--- src/rtl/wb_regfile_pkg.sv ---
// ============================================================================
// Module : wb_regfile_pkg
// Brief  : Mipu opcode encodings, register-file geometry and the writing-set
//          predicate shared by ID, the hazard unit and write-back.
// Rev    : 1.0
// ============================================================================
`default_nettype none

package wb_regfile_pkg;

  localparam int c_OP_W   = 5;
  localparam int c_REG_AW = 3;
  localparam int c_NREG   = 8;

  // Pipeline run state
  localparam logic c_EXEC = 1'b1;
  localparam logic c_IDLE = 1'b0;

  localparam logic [c_OP_W-1:0] c_OP_NOP   = 5'b00000;
  localparam logic [c_OP_W-1:0] c_OP_HALT  = 5'b00001;
  localparam logic [c_OP_W-1:0] c_OP_LOAD  = 5'b00010;
  localparam logic [c_OP_W-1:0] c_OP_STORE = 5'b00011;
  localparam logic [c_OP_W-1:0] c_OP_SLL   = 5'b00100;
  localparam logic [c_OP_W-1:0] c_OP_SLA   = 5'b00101;
  localparam logic [c_OP_W-1:0] c_OP_SRL   = 5'b00110;
  localparam logic [c_OP_W-1:0] c_OP_SRA   = 5'b00111;
  localparam logic [c_OP_W-1:0] c_OP_ADD   = 5'b01000;
  localparam logic [c_OP_W-1:0] c_OP_ADDI  = 5'b01001;
  localparam logic [c_OP_W-1:0] c_OP_SUB   = 5'b01010;
  localparam logic [c_OP_W-1:0] c_OP_SUBI  = 5'b01011;
  localparam logic [c_OP_W-1:0] c_OP_CMP   = 5'b01100;
  localparam logic [c_OP_W-1:0] c_OP_AND   = 5'b01101;
  localparam logic [c_OP_W-1:0] c_OP_OR    = 5'b01110;
  localparam logic [c_OP_W-1:0] c_OP_XOR   = 5'b01111;
  localparam logic [c_OP_W-1:0] c_OP_LDIH  = 5'b10000;
  localparam logic [c_OP_W-1:0] c_OP_ADDC  = 5'b10001;
  localparam logic [c_OP_W-1:0] c_OP_SUBC  = 5'b10010;
  localparam logic [c_OP_W-1:0] c_OP_JUMP  = 5'b11000;
  localparam logic [c_OP_W-1:0] c_OP_JMPR  = 5'b11001;
  localparam logic [c_OP_W-1:0] c_OP_BZ    = 5'b11010;
  localparam logic [c_OP_W-1:0] c_OP_BNZ   = 5'b11011;
  localparam logic [c_OP_W-1:0] c_OP_BN    = 5'b11100;
  localparam logic [c_OP_W-1:0] c_OP_BNN   = 5'b11101;
  localparam logic [c_OP_W-1:0] c_OP_BC    = 5'b11110;
  localparam logic [c_OP_W-1:0] c_OP_BNC   = 5'b11111;

  // Opcodes that retire a result into gr[ir[10:8]]; everything else,
  // including undefined encodings, leaves the register file untouched.
  function automatic logic is_wb_op(input logic [c_OP_W-1:0] opcode);
    case (opcode)
      c_OP_LOAD, c_OP_LDIH,
      c_OP_ADD,  c_OP_ADDI, c_OP_ADDC,
      c_OP_SUB,  c_OP_SUBI, c_OP_SUBC,
      c_OP_AND,  c_OP_OR,   c_OP_XOR,
      c_OP_SLL,  c_OP_SRL,  c_OP_SLA, c_OP_SRA: is_wb_op = 1'b1;
      default:                                  is_wb_op = 1'b0;
    endcase
  endfunction

endpackage

`default_nettype wire

--- src/rtl/regfile_8x16.sv ---
// ============================================================================
// Module : regfile_8x16
// Brief  : Eight general registers, one write port, parallel read taps and a
//          combinational debug read mux.
// Rev    : 1.0
// ============================================================================
`default_nettype none

module regfile_8x16
  import wb_regfile_pkg::*;
#(
  parameter int                DATA_W  = 16,
  parameter logic [DATA_W-1:0] RST_VAL = '0
) (
  input  logic                              clock,
  input  logic                              reset,
  input  logic                              i_we,
  input  logic [c_REG_AW-1:0]               i_waddr,
  input  logic [DATA_W-1:0]                 i_wdata,
  input  logic [c_REG_AW-1:0]               i_dbg_sel,
  output logic [c_NREG-1:0][DATA_W-1:0]     o_gr,
  output logic [DATA_W-1:0]                 o_dbg_data
);

  logic [c_NREG-1:0][DATA_W-1:0] r_gr;

  always_ff @(posedge clock or negedge reset) begin
    if (!reset) begin
      for (int i = 0; i < c_NREG; i++) begin
        r_gr[i] <= RST_VAL;
      end
    end else if (i_we) begin
      r_gr[i_waddr] <= i_wdata;
    end
  end

  assign o_gr = r_gr;

  // Reads the stored value, so a register being written shows its old value.
  assign o_dbg_data = r_gr[i_dbg_sel];

endmodule

`default_nettype wire

--- src/rtl/wb_regfile.sv ---
// ============================================================================
// Module : wb_regfile
// Brief  : Mipu write-back stage register, commit control, HALT retirement
//          and the general register file read by ID.
// Rev    : 1.0
// ============================================================================
`default_nettype none

module wb_regfile
  import wb_regfile_pkg::*;
#(
  parameter int                DATA_W  = 16,
  parameter logic [DATA_W-1:0] RST_VAL = '0
) (
  input  logic              clock,
  input  logic              reset,
  input  logic              state,
  input  logic [15:0]       mem_ir,
  input  logic [DATA_W-1:0] mem_result,
  output logic [15:0]       wb_ir,
  output logic [DATA_W-1:0] wb_result,
  output logic [DATA_W-1:0] gr0,
  output logic [DATA_W-1:0] gr1,
  output logic [DATA_W-1:0] gr2,
  output logic [DATA_W-1:0] gr3,
  output logic [DATA_W-1:0] gr4,
  output logic [DATA_W-1:0] gr5,
  output logic [DATA_W-1:0] gr6,
  output logic [DATA_W-1:0] gr7,
  output logic              wb_we,
  output logic              halted,
  input  logic [2:0]        dbg_sel,
  output logic [DATA_W-1:0] dbg_data
);

  logic [15:0]                   r_wb_ir;
  logic [DATA_W-1:0]             r_wb_result;
  logic                          r_halted;
  logic [c_OP_W-1:0]             w_opcode;
  logic                          w_run;
  logic                          w_we;
  logic [c_NREG-1:0][DATA_W-1:0] w_gr;

  assign w_opcode = r_wb_ir[15:11];
  assign w_run    = (state == c_EXEC) && !r_halted;
  assign w_we     = w_run && is_wb_op(w_opcode);

  // The commit below reads the outgoing wb_ir/wb_result on the same edge
  // that this register captures the next instruction.
  always_ff @(posedge clock or negedge reset) begin
    if (!reset) begin
      r_wb_ir     <= '0;
      r_wb_result <= '0;
      r_halted    <= 1'b0;
    end else if (w_run) begin
      r_wb_ir     <= mem_ir;
      r_wb_result <= mem_result;
      if (w_opcode == c_OP_HALT) begin
        r_halted <= 1'b1;
      end
    end
  end

  regfile_8x16 #(
    .DATA_W  (DATA_W),
    .RST_VAL (RST_VAL)
  ) u_rf (
    .clock      (clock),
    .reset      (reset),
    .i_we       (w_we),
    .i_waddr    (r_wb_ir[10:8]),
    .i_wdata    (r_wb_result),
    .i_dbg_sel  (dbg_sel),
    .o_gr       (w_gr),
    .o_dbg_data (dbg_data)
  );

  assign wb_ir     = r_wb_ir;
  assign wb_result = r_wb_result;
  assign wb_we     = w_we;
  assign halted    = r_halted;
  assign gr0       = w_gr[0];
  assign gr1       = w_gr[1];
  assign gr2       = w_gr[2];
  assign gr3       = w_gr[3];
  assign gr4       = w_gr[4];
  assign gr5       = w_gr[5];
  assign gr6       = w_gr[6];
  assign gr7       = w_gr[7];

endmodule

`default_nettype wire

--- config.mk ---
export PLATFORM = ihp-sg13g2
export DESIGN_NAME = wb_regfile
export DESIGN_NICKNAME = d
export VERILOG_FILES = /design/src/rtl/wb_regfile_pkg.sv /design/src/rtl/regfile_8x16.sv /design/src/rtl/wb_regfile.sv
export SDC_FILE = /design/constraint.sdc
export NUM_CORES = 1
export LEC_CHECK = 0
export CORE_UTILIZATION = 40
export DETAILED_ROUTE_END_ITERATION = 7
export DONT_BUFFER_PORTS = 1
export SLEW_MARGIN = 30
export SYNTH_ARGS = -nofsm -noshare
export SYNTH_HDL_FRONTEND = slang
export SYNTH_SLANG_ARGS = --single-unit
--- constraint.sdc ---
create_clock -name clock -period 1.2 [get_ports clock]
set_input_delay 0.06 -clock clock [delete_from_list [all_inputs] [get_ports clock]]
set_output_delay 0.06 -clock clock [all_outputs]
set_load 0.02 [all_outputs]
# Word-level counts from Yosys, hierarchy flattened
# Memory sizes are Yosys's and may differ from the RTL's.
# Index checks and enable logic that the tools add are counted.
# word_totals
in_bits	38
mem_bits_ro	32
mem_count	1
wordCells	26
regBits	161
latchBits	0
ramBits	0
out_inout_bits	178
# memory_table
name	depth	width	rd	rd_ports_with_merged_regs	wr	line_no	text
(name not given)	32	1	1	0	0	wb_regfile_pkg.sv:50	case (opcode)
# classes
bitwise_logic	0
n_mux	5
mul	0
addsub	0
n_reduce_logical	5
div_mod_pow	0
shifts	0
eq_ne	1
magnitude_cmp	3
# op_table
operator	count
$bwmux 128	1
$bmux 16 s3	1
$demux 16 s3	1
$mux 16	2
$lt 3x4->1 const B	2
$eq 5x1->1 const B	1
$ge 3x1->1 const B	1
$logic_and 1x1->1	3
$reduce_and 2->1	1
$logic_not 1->1	1

# Logic depth before layout (Yosys ltp)
# Gate-level depths: netlist of run 1.
# logic_depth
ltp_word	5
mapped_depth	7
depth_no_buf	4

# By module
# From an unflattened synthesis of run 1, not the netlist that was laid out.
# hier_totals
cells_unflattened	440
area_unflattened_um2	13372.1
# modules_own_cells
mod	cells_per_inst	area_each_um2	instances	seq_area_each_um2
regfile_8x16	360	10881.0	1	6270.6
wb_regfile	80	2491.2	1	1616.6

# Least setup slack after synthesis of run 1
# OpenSTA, ideal clock, no wires.
# synth_path
path_type	register -> register
startpoint	reg r_wb_ir[14] (netlist: wb_ir[14])
endpoint	reg u_rf.r_gr (netlist bit u_rf.o_gr[117])
stages_incl_launch_ff	8
setup_ps	119
required_ps	1081
path_buffers	3
synth_period_minus_slack_ps	1156
arrival_time_ps	1037
setup_slack_ps	44
cell_sequence	dfrbpq_1 -> and2_1 -> a221oi_1 -> buf_2 -> nand4_1 -> buf_4 -> buf_16 -> mux2_1
# synth_between
elab_chain_cells	2
# synth_lines
item	line_no	text
start, declared	wb_regfile.sv:36	logic [15:0] r_wb_ir;
start signal, assigned	wb_regfile.sv:56	r_wb_ir <= mem_ir;
$mem_v2 32x1	-	
$logic_and 1x1->1	wb_regfile.sv:46	assign w_we = w_run && is_wb_op(w_opcode);
end signal, assigned by index	regfile_8x16.sv:33	r_gr[i_waddr] <= i_wdata;
end, declared	regfile_8x16.sv:25	logic [c_NREG-1:0][DATA_W-1:0] r_gr;
# No other way between the ends.
# A chain may end at the register's enable or synchronous reset.

# Final worst setup path of run 1
# layout_path
startpoint	reg r_wb_ir[14] (netlist: wb_ir[14])
endpoint	reg u_rf.r_gr (netlist bit u_rf.o_gr[121])
# Same word-level chain as after synthesis.

==> results_dict.tcl, run 1 <==
set metrics [dict create \
    end_kind "flip-flop" \
    synth_comb_area_leader "multiplexers" \
    cts-htree-levels 5 \
    clockRootBuffer "buf_8" \
    crit_slowest_cell "nand4_1" \
    synth_cell_types 19 \
    seq_area_frac_synth_pct 59.34 \
    drtAntennaViolNets 0 \
    cp_top_family "buffers and inverters" \
    post_drt_wl_per_cell_um 52.23 \
    grtUsagemetal3_pct 12.57 \
    max_stage_delay_ns 0.20 \
    synth-compound-area-share_pct 0.3140 \
    worstPathArrival_ns 1.54 \
    grt.busiest_layer "Metal2" \
    die_area_um2 47210 \
    cts_inserted_buffers 49 \
    slew_viol_final 0 \
    synth_xor_xnor_area_share_pct 0 \
    hold_ws_ns -0.1725 \
    gp_congestion 0.5606 \
    drv_fanout 4 \
    die_w_um 217.3 \
    core-area_um2 32320 \
    stdcell_count 560 \
    synth_area_um2 13290 \
    antenna_cells 0 \
    yosysWarnings 1 \
    hp-class "primary input to asynchronous set/reset pin" \
    r2r_end "u_rf.o_gr[121]" \
    rows 47 \
    rsz0062_at_grt "yes" \
    grt_use_total_pct 7.967 \
    worstSetupStartpointType "flip-flop" \
    layout.nets 599 \
    max-vdd-ir-drop_mv 9.938 \
    synth.net_count 484 \
    portBuffers 0 \
    boundaryPins 216 \
    max_freq_mhz 775.3 \
    fin_area_um2 15900 \
    cts.sinks 161 \
    cts_tree "done" \
    vias_per_cell 7.459 \
    fin_skew_ns 0.009129 \
    syn_to_final_growth_pct 19.65 \
    syn_inst 446 \
    taps 0 \
    metal4_usage_pct 0.3349 \
    synth-seq-cells 161 \
    synth_simple_gate_area_share_pct 1.870 \
    cap_violations 0 \
    nFillCells 1663 \
    critPathRequiredTime_ns 1.45 \
    timing.final.crit_share_pct 107.5 \
    grt_max_degree 162 \
    worst_slack_ns -0.08982 \
    critPathBufInv 3 \
    violations "negative hold slack, max-fanout violations, negative setup slack" \
    critPathMaxFanout 8 \
    grt_util_metal2_pct 19.78 \
    grt_pass1_wl_mm 41.21 \
    drive_gt1_share_pct 17.86 \
    syn_area_per_cell_um2 29.80 \
    critPathKind "flip-flop to flip-flop" \
    setup_violations 111 \
    drt_iter0_drc 173 \
    start_util_pct 41.12 \
    drc_errors 0 \
    dp_hpwl_mm 20.11 \
    cp_cell_sequence "and2_1 -> a221oi_1 -> buf_2 -> nand4_1 -> buf_4 -> buf_16 -> mux2_1" \
    globalRouteOverflowTotal 0 \
    r2r_setup_slack_ns -0.09 \
    antenna_found_initial 0 \
    post_dp_cell_area_um2 13380 \
    grt_pass1_vias 4509 \
    dp.cells 462 \
    clk_pin_slew_ns 0.03 \
    regToRegStartpoint "wb_ir[14]" \
    clkLatencyLatePin_ns 0.37 \
    power.leakage_nw 1179 \
    muxShareOfSynthArea_pct 32.93 \
    dr_total_vias 4177 \
    totalWireLength_mm 29.25 \
    outcome "complete, but fails checks" \
    power.density_nw_per_um2 1461 \
    tightestPinTransition_ns 0.8025 \
    drtPass1Iterations 4 \
    slew_headroom_pct 67.99 \
    reg2regPathDepth 7 \
    cts_buffer_depth 3 \
    layout_min_cycle_time_ns 1.290 \
    die_h_um 217.3 \
    hold_viol 61 \
]
where the power goes:
part,switching [mW],total (mW),internal (mW)
clock network,1.77,5.72,3.95
logic,1.51,3.89,2.37
registers,2.99,13.6,10.6
layer usage:
| metal | part of all wire [%] | wire length (um) |
|---|---|---|
| Metal4 | 2.1 | 620 |
| Metal2 | 54 | 15750 |
| Metal3 | 44 | 12860 |
| Metal5 | 0.075 | 22 |
cell usage in the layout (no fill, tap or decap), drive strengths merged:
| cell type | instances |
|---|---|
| dlygate4sd3 | 35 |
| nor2 | 3 |
| nand2b | 2 |
| mux2 | 174 |
| mux4 | 32 |
| and2 | 3 |
| and3 | 3 |
| o21ai | 3 |
| nor2b | 1 |
| buf | 126 |
| inv | 3 |
| nor3 | 2 |
| dfrbpq | 161 |
| nand2 | 2 |
| a221oi | 1 |
| nand4 | 9 |
flip-flops by register name, indices dropped and copies added, names as in the netlist:
signal	count
u_rf.o_gr	128
wb_ir	16
halted	1
wb_result	16
synth_stat cells:
| cell type | instances | share of area [%] |
|---|---|---|
| mux2_1 | 174 | 24 |
| dfrbpq_1 | 161 | 59 |
| mux4_1 | 32 | 9.2 |
| buf_1 | 27 | 1.5 |
| buf_4 | 9 | 0.98 |
| nand4_1 | 9 | 0.74 |
| buf_16 | 8 | 2.7 |
| buf_2 | 4 | 0.27 |
| and2_1 | 3 | 0.20 |
| nor2_1 | 3 | 0.16 |
| o21ai_1 | 3 | 0.20 |
| and3_2 | 2 | 0.19 |
| inv_1 | 2 | 0.082 |
| nand2_1 | 2 | 0.11 |
| nand2b_1 | 2 | 0.14 |
| nor3_1 | 2 | 0.14 |
| a221oi_1 | 1 | 0.11 |
| and3_1 | 1 | 0.096 |
| nor2b_2 | 1 | 0.096 |
kinds of logic (layout without fill, tap and decap cells):
| family | Yosys count | in the layout |
|---|---|---|
| AND/OR/NAND/NOR | 25 | 25 |
| AO/OA/AOI/OAI | 4 | 4 |
| buffers and inverters | 50 | 164 |
| flip-flops | 161 | 161 |
| multiplexers | 206 | 206 |
how the worst max path moves through the flow:
stage              start        endpoint  slack, ns  cells after the start
2_1_floorplan  wb_ir[14]  u_rf.o_gr[117]       0.04                      7
3_3_place_gp   wb_ir[13]   u_rf.o_gr[83]      -0.18                      7
3_5_place_dp   wb_ir[13]   u_rf.o_gr[81]      -0.22                      7
4_1_cts        wb_ir[14]  u_rf.o_gr[101]      -0.04                      7
5_1_grt        wb_ir[14]   u_rf.o_gr[72]      -0.16                      8
6_report       wb_ir[14]  u_rf.o_gr[121]      -0.09                      7
stage by stage:
| stage | setup TNS (ns) | total power, mW | utilization (%) | setup slack, ns |
|---|---|---|---|---|
| floorplan | 0 | 15.91 | - | 0.04412 |
| global placement | -8.946 | 17.22 | 41.41 | -0.1841 |
| detailed placement | -12.01 | 17.36 | 41.41 | -0.2230 |
| CTS | -1.447 | 23.25 | 48.43 | -0.04438 |
| global route | -13.69 | 24.11 | 49.20 | -0.1584 |
| finish | -4.661 | 23.23 | 49.20 | -0.08982 |
worst reg2reg max path, stage delays in order (launching register included):
cell and delay (ns):
dfrbpq_2 0.19, and2_1 0.08, a221oi_1 0.16, buf_2 0.17, nand4_1 0.20, buf_4 0.15
buf_16 0.09, mux2_1 0.13
area by class of cell:
class / instances / area, um^2 / area share [%]
Sequential cell: 161 / 7891 / 49.62
Multi-Input combinational cell: 235 / 4670 / 29.37
Timing Repair Buffer: 112 / 1820 / 11.44
Clock inverter: 1 / 5.443 / 0.03423
Clock buffer: 49 / 1504 / 9.459
Inverter: 2 / 10.89 / 0.06846
what timing repair did:
item,CTS,global route
hold buffers,33,4
setup buffers,9,3
hold endpoints to repair,151,65
setup endpoints to repair,125,142
resized for setup,24,13
pin swaps,6,3
Note: power is estimated with default switching activity, not from simulation.
==> inputs of run 2 (changes only) <==
--- a/config.mk
+++ b/config.mk
@@ -5,9 +5,10 @@
 export SDC_FILE = /design/constraint.sdc
 export NUM_CORES = 1
 export LEC_CHECK = 0
-export CORE_UTILIZATION = 40
+export CORE_UTILIZATION = 56
 export DETAILED_ROUTE_END_ITERATION = 7
 export DONT_BUFFER_PORTS = 1
+export PLACE_DENSITY = 0.75
 export SLEW_MARGIN = 30
 export SYNTH_ARGS = -nofsm -noshare
 export SYNTH_HDL_FRONTEND = slang
==> run 2 against run 1 <==
Net effect:
- the run still ends with negative hold slack, max-fanout violations, negative setup slack unresolved
- non-clock buffer count fell by 1
- largest power group unchanged
- sequential power barely moved
- flip-flop and latch count did not move
- sequential share of layout area fell by 0.079 points
==> results_dict.tcl, run 2 (synthesis gave the netlist of run 1 again) <==
set metrics [dict create \
    multi_input_area_um2 4668 \
    rsz0062_at_grt "yes" \
    drtAntennaViolNets 0 \
    antenna_cells 0 \
    drc_errors 0 \
    timing.final.crit_share_pct 103.8 \
    portBuffers 0 \
    post_drt_wl_per_cell_um 49.53 \
    outcome "complete, but fails checks" \
    layout_min_cycle_time_ns 1.246 \
    clk_pin_slew_ns 0.03 \
    clockRootBuffer "buf_8" \
    antenna_found_initial 0 \
    die_w_um 189.1 \
    grt_use_total_pct 10.28 \
    cts-htree-levels 5 \
    setup_violations 85 \
    cts_tree "done" \
    gp_congestion 0.5969 \
    syn_to_final_growth_pct 19.89 \
    drv_fanout 1 \
    max-vdd-ir-drop_mv 16.24 \
    core-area_um2 23220 \
    critPathKind "flip-flop to flip-flop" \
    critPathRequiredTime_ns 1.45 \
    taps 0 \
    die_h_um 189.1 \
    critPathMaxFanout 8 \
    globalRouteOverflowTotal 0 \
    cts_buffer_depth 3 \
    stdcell_count 559 \
    dp.cells 460 \
    layout_commonest_cell "mux2_1" \
    internal_power_mw 17.02 \
    grt_pass1_vias 4522 \
    drive_gt1_share_pct 17.71 \
    swShare_pct 26.81 \
    dr_total_vias 4158 \
    vias_per_cell 7.438 \
    end_kind "flip-flop" \
    fin_skew_ns 0.009123 \
    largest_reg_flops 128 \
    tightestPinTransition_ns 0.2622 \
    drt_iter0_drc 346 \
    worstPathArrival_ns 1.49 \
    fin_util_pct 68.61 \
    worstSetupStartpointType "flip-flop" \
    comb_power_share_pct 16.8 \
    p_clk_share_pct 24.6 \
    hp-class "primary input to asynchronous set/reset pin" \
    power_switching_mw 6.235 \
    cts.sinks 161 \
    grt_pass1_wl_mm 40.20 \
    slew_headroom_pct 89.54 \
    fin_setup_tns_ns -1.901 \
    clkLatencyLatePin_ns 0.37 \
    nFillCells 886 \
    dp_hpwl_mm 19.20 \
    max_freq_mhz 802.6 \
    grt_max_degree 162 \
    final_cell_mix "mux2_1 (173), dfrbpq_1 (157), buf_8 (43)" \
    cts_hold_buf 33 \
    worst_slack_ns -0.04602 \
    slew_viol_final 0 \
    cap_violations 0 \
    cts_inserted_buffers 49 \
    seqPwrFrac_pct 58.6 \
    hold_viol 161 \
    boundaryPins 216 \
    power.density_nw_per_um2 1459 \
    violations "negative hold slack, max-fanout violations, negative setup slack" \
    power.leakage_nw 621.8 \
    layout.nets 598 \
    die_area_um2 35740 \
    hold_ws_ns -0.2042 \
    drtPass1Iterations 4 \
    totalWireLength_mm 27.69 \
    start_util_pct 57.23 \
    rows 40 \
    seq_area_um2 7894 \
]
-- run 2: changes by cell type in the layout (fill, tap and decap cells not counted), sizes merged --
cell         delta
dlygate4sd3     -2
buf             +1
-- run 2: cell type report --
type	count	share of cell area, %
clock buffer	49	9.440
clock inverter	1	0.03416
multi-input combinational	235	29.30
timing repair buffer	111	11.61
sequential	161	49.54
inverter	2	0.06832
-- run 2: path summary, 6_finish.rpt --
kind	start	end	slack, ns	depth (start not counted)
hold / removal	reset	wb_ir[6]	-0.20	0
min in group clock	state	wb_ir[8]	0.03	4
setup reg to reg	wb_ir[13]	u_rf.o_gr[126]	-0.05	7
setup / recovery	wb_ir[13]	u_rf.o_gr[126]	-0.05	7
max in group asynchronous	reset	u_rf.o_gr[114]	1.18	0
hold reg to reg	wb_result[4]	u_rf.o_gr[20]	0.32	1
-- run 2: power by group through the flow --
stage	Sequential [mW]	Combinational (mW)	Clock, mW
global placement	13.7	3.54	0
global route	13.9	4.18	5.99
finish	13.6	3.90	5.72
detailed placement	13.7	3.63	0
floorplan	12.9	3.02	0
CTS	13.7	3.81	5.75
-- run 2: critical path: stages, from the launching register on --
cell and delay [ns]:
dfrbpq_2 0.18, and2_1 0.07, a221oi_1 0.17, buf_2 0.16, nand4_1 0.17, buf_4 0.14
buf_16 0.09, mux2_1 0.14
-- run 2: per-layer routing --
metal / wire length [um] / GRT usage [%] / part of all wire (%)
Metal3: 12010 / 15.90 / 43
Metal2: 15370 / 26.06 / 56
Metal4: 293 / 0.3248 / 1.1
Metal5: 7 / 0 / 0.025
-- run 2: metrics by stage --
| step | setup WS, ns | total power [mW] | area (um^2) | hold slack (ns) |
|---|---|---|---|---|
| global placement | -0.1667 | 17.21 | 13370 | 0.1620 |
| finish | -0.04602 | 23.26 | 15930 | -0.2042 |
| detailed placement | -0.1782 | 17.36 | 13370 | 0.1642 |
| global route | -0.1262 | 24.10 | 15930 | -0.1671 |
| floorplan | 0.04412 | 15.91 | 13290 | 0.1556 |
| CTS | -0.01741 | 23.28 | 15670 | -0.1745 |
-- run 2: what timing repair did --
item,in CTS,in global routing
setup buffers,9,9
endpoints found under the setup margin,115,129
gates resized for setup,20,20
endpoints found under the hold margin,154,90
pin swaps,8,10
==> inputs of run 3 (changes only) <==
--- a/config.mk
+++ b/config.mk
@@ -5,10 +5,13 @@
 export SDC_FILE = /design/constraint.sdc
 export NUM_CORES = 1
 export LEC_CHECK = 0
-export CORE_UTILIZATION = 56
+export BUFFER_PORTS_ARGS = -buffer_cell sg13g2_buf_4
+export CELL_PAD_IN_SITES_DETAIL_PLACEMENT = 2
+export CELL_PAD_IN_SITES_GLOBAL_PLACEMENT = 2
+export CORE_UTILIZATION = 39
 export DETAILED_ROUTE_END_ITERATION = 7
-export DONT_BUFFER_PORTS = 1
-export PLACE_DENSITY = 0.75
+export PLACE_DENSITY_LB_ADDON = 0.1
+export SKIP_CTS_REPAIR_TIMING = 1
 export SLEW_MARGIN = 30
 export SYNTH_ARGS = -nofsm -noshare
 export SYNTH_HDL_FRONTEND = slang
==> run 3 against run 2 <==
Net effect:
- the run ends with max-fanout violations, negative setup slack unresolved
- non-clock buffer count up 260
- critical endpoint is now u_rf.o_gr[100]
- die area up 35%
- flip-flop and latch count stayed put
- highest routed layer is now Metal4
- critical path depth did not move
- largest cell class unchanged
==> results_dict.tcl, run 3 (synthesis gave the netlist of run 1 again) <==
set metrics [dict create \
    wl_metal2_mm 19.03 \
    drtPass1Iterations 4 \
    drtAntennaViolNets 0 \
    fin_area_um2 19300 \
    die_area_um2 48220 \
    power_switching_mw 7.150 \
    worstSetupStartpointType "flip-flop" \
    drt_iter0_drc 115 \
    cts_inserted_buffers 49 \
    drv_fanout 1 \
    end_kind "flip-flop" \
    layout_min_cycle_time_ns 1.322 \
    layout_commonest_cell "buf_4" \
    antenna_cells 0 \
    rows 48 \
    hold_viol 0 \
    final_cell_mix "buf_4 (221), mux2_1 (174), dfrbpq_1 (158)" \
    grt_max_degree 17 \
    worst_slack_ns -0.1216 \
    r2r_setup_slack_ns -0.12 \
    fin_skew_ns 0.002782 \
    fin_util_pct 57.70 \
    taps 0 \
    critPathMaxFanout 8 \
    hp-class "primary input to asynchronous set/reset pin" \
    drc_errors 0 \
    power.density_nw_per_um2 1377 \
    dp_hpwl_mm 26.55 \
    critPathRequiredTime_ns 1.45 \
    totalWireLength_mm 35.32 \
    max-vdd-ir-drop_mv 14.26 \
    portBuffers 215 \
    globalRouteOverflowTotal 0 \
    seqPwrFrac_pct 45.9 \
    syn_to_final_growth_pct 45.20 \
    hold_ws_ns 0.03483 \
    drive_gt1_share_pct 38.58 \
    max_stage_delay_ns 0.20 \
    grt_pass1_vias 5700 \
    r2r_end "u_rf.o_gr[100]" \
    setup_violations 129 \
    cts.sinks 161 \
    clk_pin_slew_ns 0.03 \
    internal_power_mw 19.43 \
    layout.nets 858 \
    outcome "complete, but fails checks" \
    dr_wl_metal4_um 181 \
    cap_violations 0 \
    reg2regPathDepth 7 \
    power.leakage_nw 1086 \
    clkLatencyLatePin_ns 0.37 \
    cts_tree "done" \
    critPathKind "flip-flop to flip-flop" \
    dr_total_vias 5049 \
    tightestPinTransition_ns 0.2574 \
    start_util_pct 39.74 \
    gp_congestion 0.5811 \
    rsz0062_at_grt "yes" \
    die_w_um 219.6 \
    p_clk_share_pct 21.6 \
    cts_buffer_depth 3 \
    largest_reg_flops 128 \
    fin_setup_tns_ns -5.451 \
    core-area_um2 33440 \
    cp_cell_sequence "and2_1 -> a221oi_1 -> buf_2 -> nand4_1 -> buf_4 -> buf_16 -> mux2_1" \
    cp_top_family "buffers and inverters" \
    post_dp_cell_area_um2 16920 \
    critPathBufInv 3 \
    antenna_found_initial 0 \
    clockRootBuffer "buf_8" \
    grt_pass1_wl_mm 49.81 \
    crit_slowest_cell "nand4_1" \
    grt_use_total_pct 9.412 \
    dr_wl_metal3_mm 16.11 \
    slew_headroom_pct 89.74 \
    vias_per_cell 6.165 \
    regToRegStartpoint "wb_ir[13]" \
    crit_start "wb_ir[13]" \
    nFillCells 1703 \
    violations "max-fanout violations, negative setup slack" \
    comb_power_share_pct 32.5 \
    worstPathArrival_ns 1.57 \
    max_freq_mhz 756.7 \
    die_h_um 219.6 \
    post_drt_wl_per_cell_um 43.12 \
    swShare_pct 26.90 \
    timing.final.crit_share_pct 110.1 \
    boundaryPins 216 \
    cts-htree-levels 5 \
    slew_viol_final 0 \
]
==> run 3: power by group through the flow <==
stage	sequential (mW)	combinational, mW	clock (mW)
after floorplan	12.9	3.02	0
after global placement	12.2	8.35	0
after detailed placement	12.3	8.51	0
after CTS	12.2	8.54	5.77
after global routing	12.5	9.14	6.03
final	12.2	8.63	5.74
==> run 3: how the worst max path moves through the flow <==
stage / endpoint / depth (start not counted) / slack, ns
final: u_rf.o_gr[100] / 7 / -0.12
after global routing: u_rf.o_gr[100] / 7 / -0.23
after detailed placement: u_rf.o_gr[90] / 6 / -0.25
after floorplan: u_rf.o_gr[117] / 7 / 0.04
after global placement: u_rf.o_gr[91] / 6 / -0.23
after CTS: u_rf.o_gr[88] / 6 / -0.26
==> run 3: through the flow <==
step | setup WS (ns) | cells | power, mW
after CTS | -0.2622 | 774 | 26.56
final | -0.1216 | 819 | 26.58
after global placement | -0.2320 | 723 | 20.55
after global routing | -0.2303 | 819 | 27.68
after floorplan | 0.04412 | 446 | 15.91
after detailed placement | -0.2497 | 724 | 20.76
==> run 3: worst reg2reg max path, delay by kind of cell (launching register included) <==
family / cells / stage delay [ns]
compound gates: 1 / 0.17
buf+inv: 3 / 0.42
flops: 1 / 0.18
mux: 1 / 0.14
simple gates: 2 / 0.27
==> run 3: cell type report <==
type | count | area (um^2) | area share, %
sequential | 161 | 7893 | 40.90
clock inverter | 1 | 5.443 | 0.02821
timing repair buffer | 371 | 5218 | 27.04
multi-input combinational | 235 | 4667 | 24.18
inverter | 2 | 10.89 | 0.05641
clock buffer | 49 | 1504 | 7.794
==> run 3: per-layer routing <==
metal / track usage [%] / share of wire [%] / up-vias
Metal5: 0 / 0 / -
Metal4: 0.09108 / 0.51 / 0
Metal3: 15.66 / 46 / 19
Metal2: 22.56 / 54 / 2466
Metal1: - / - / 2564
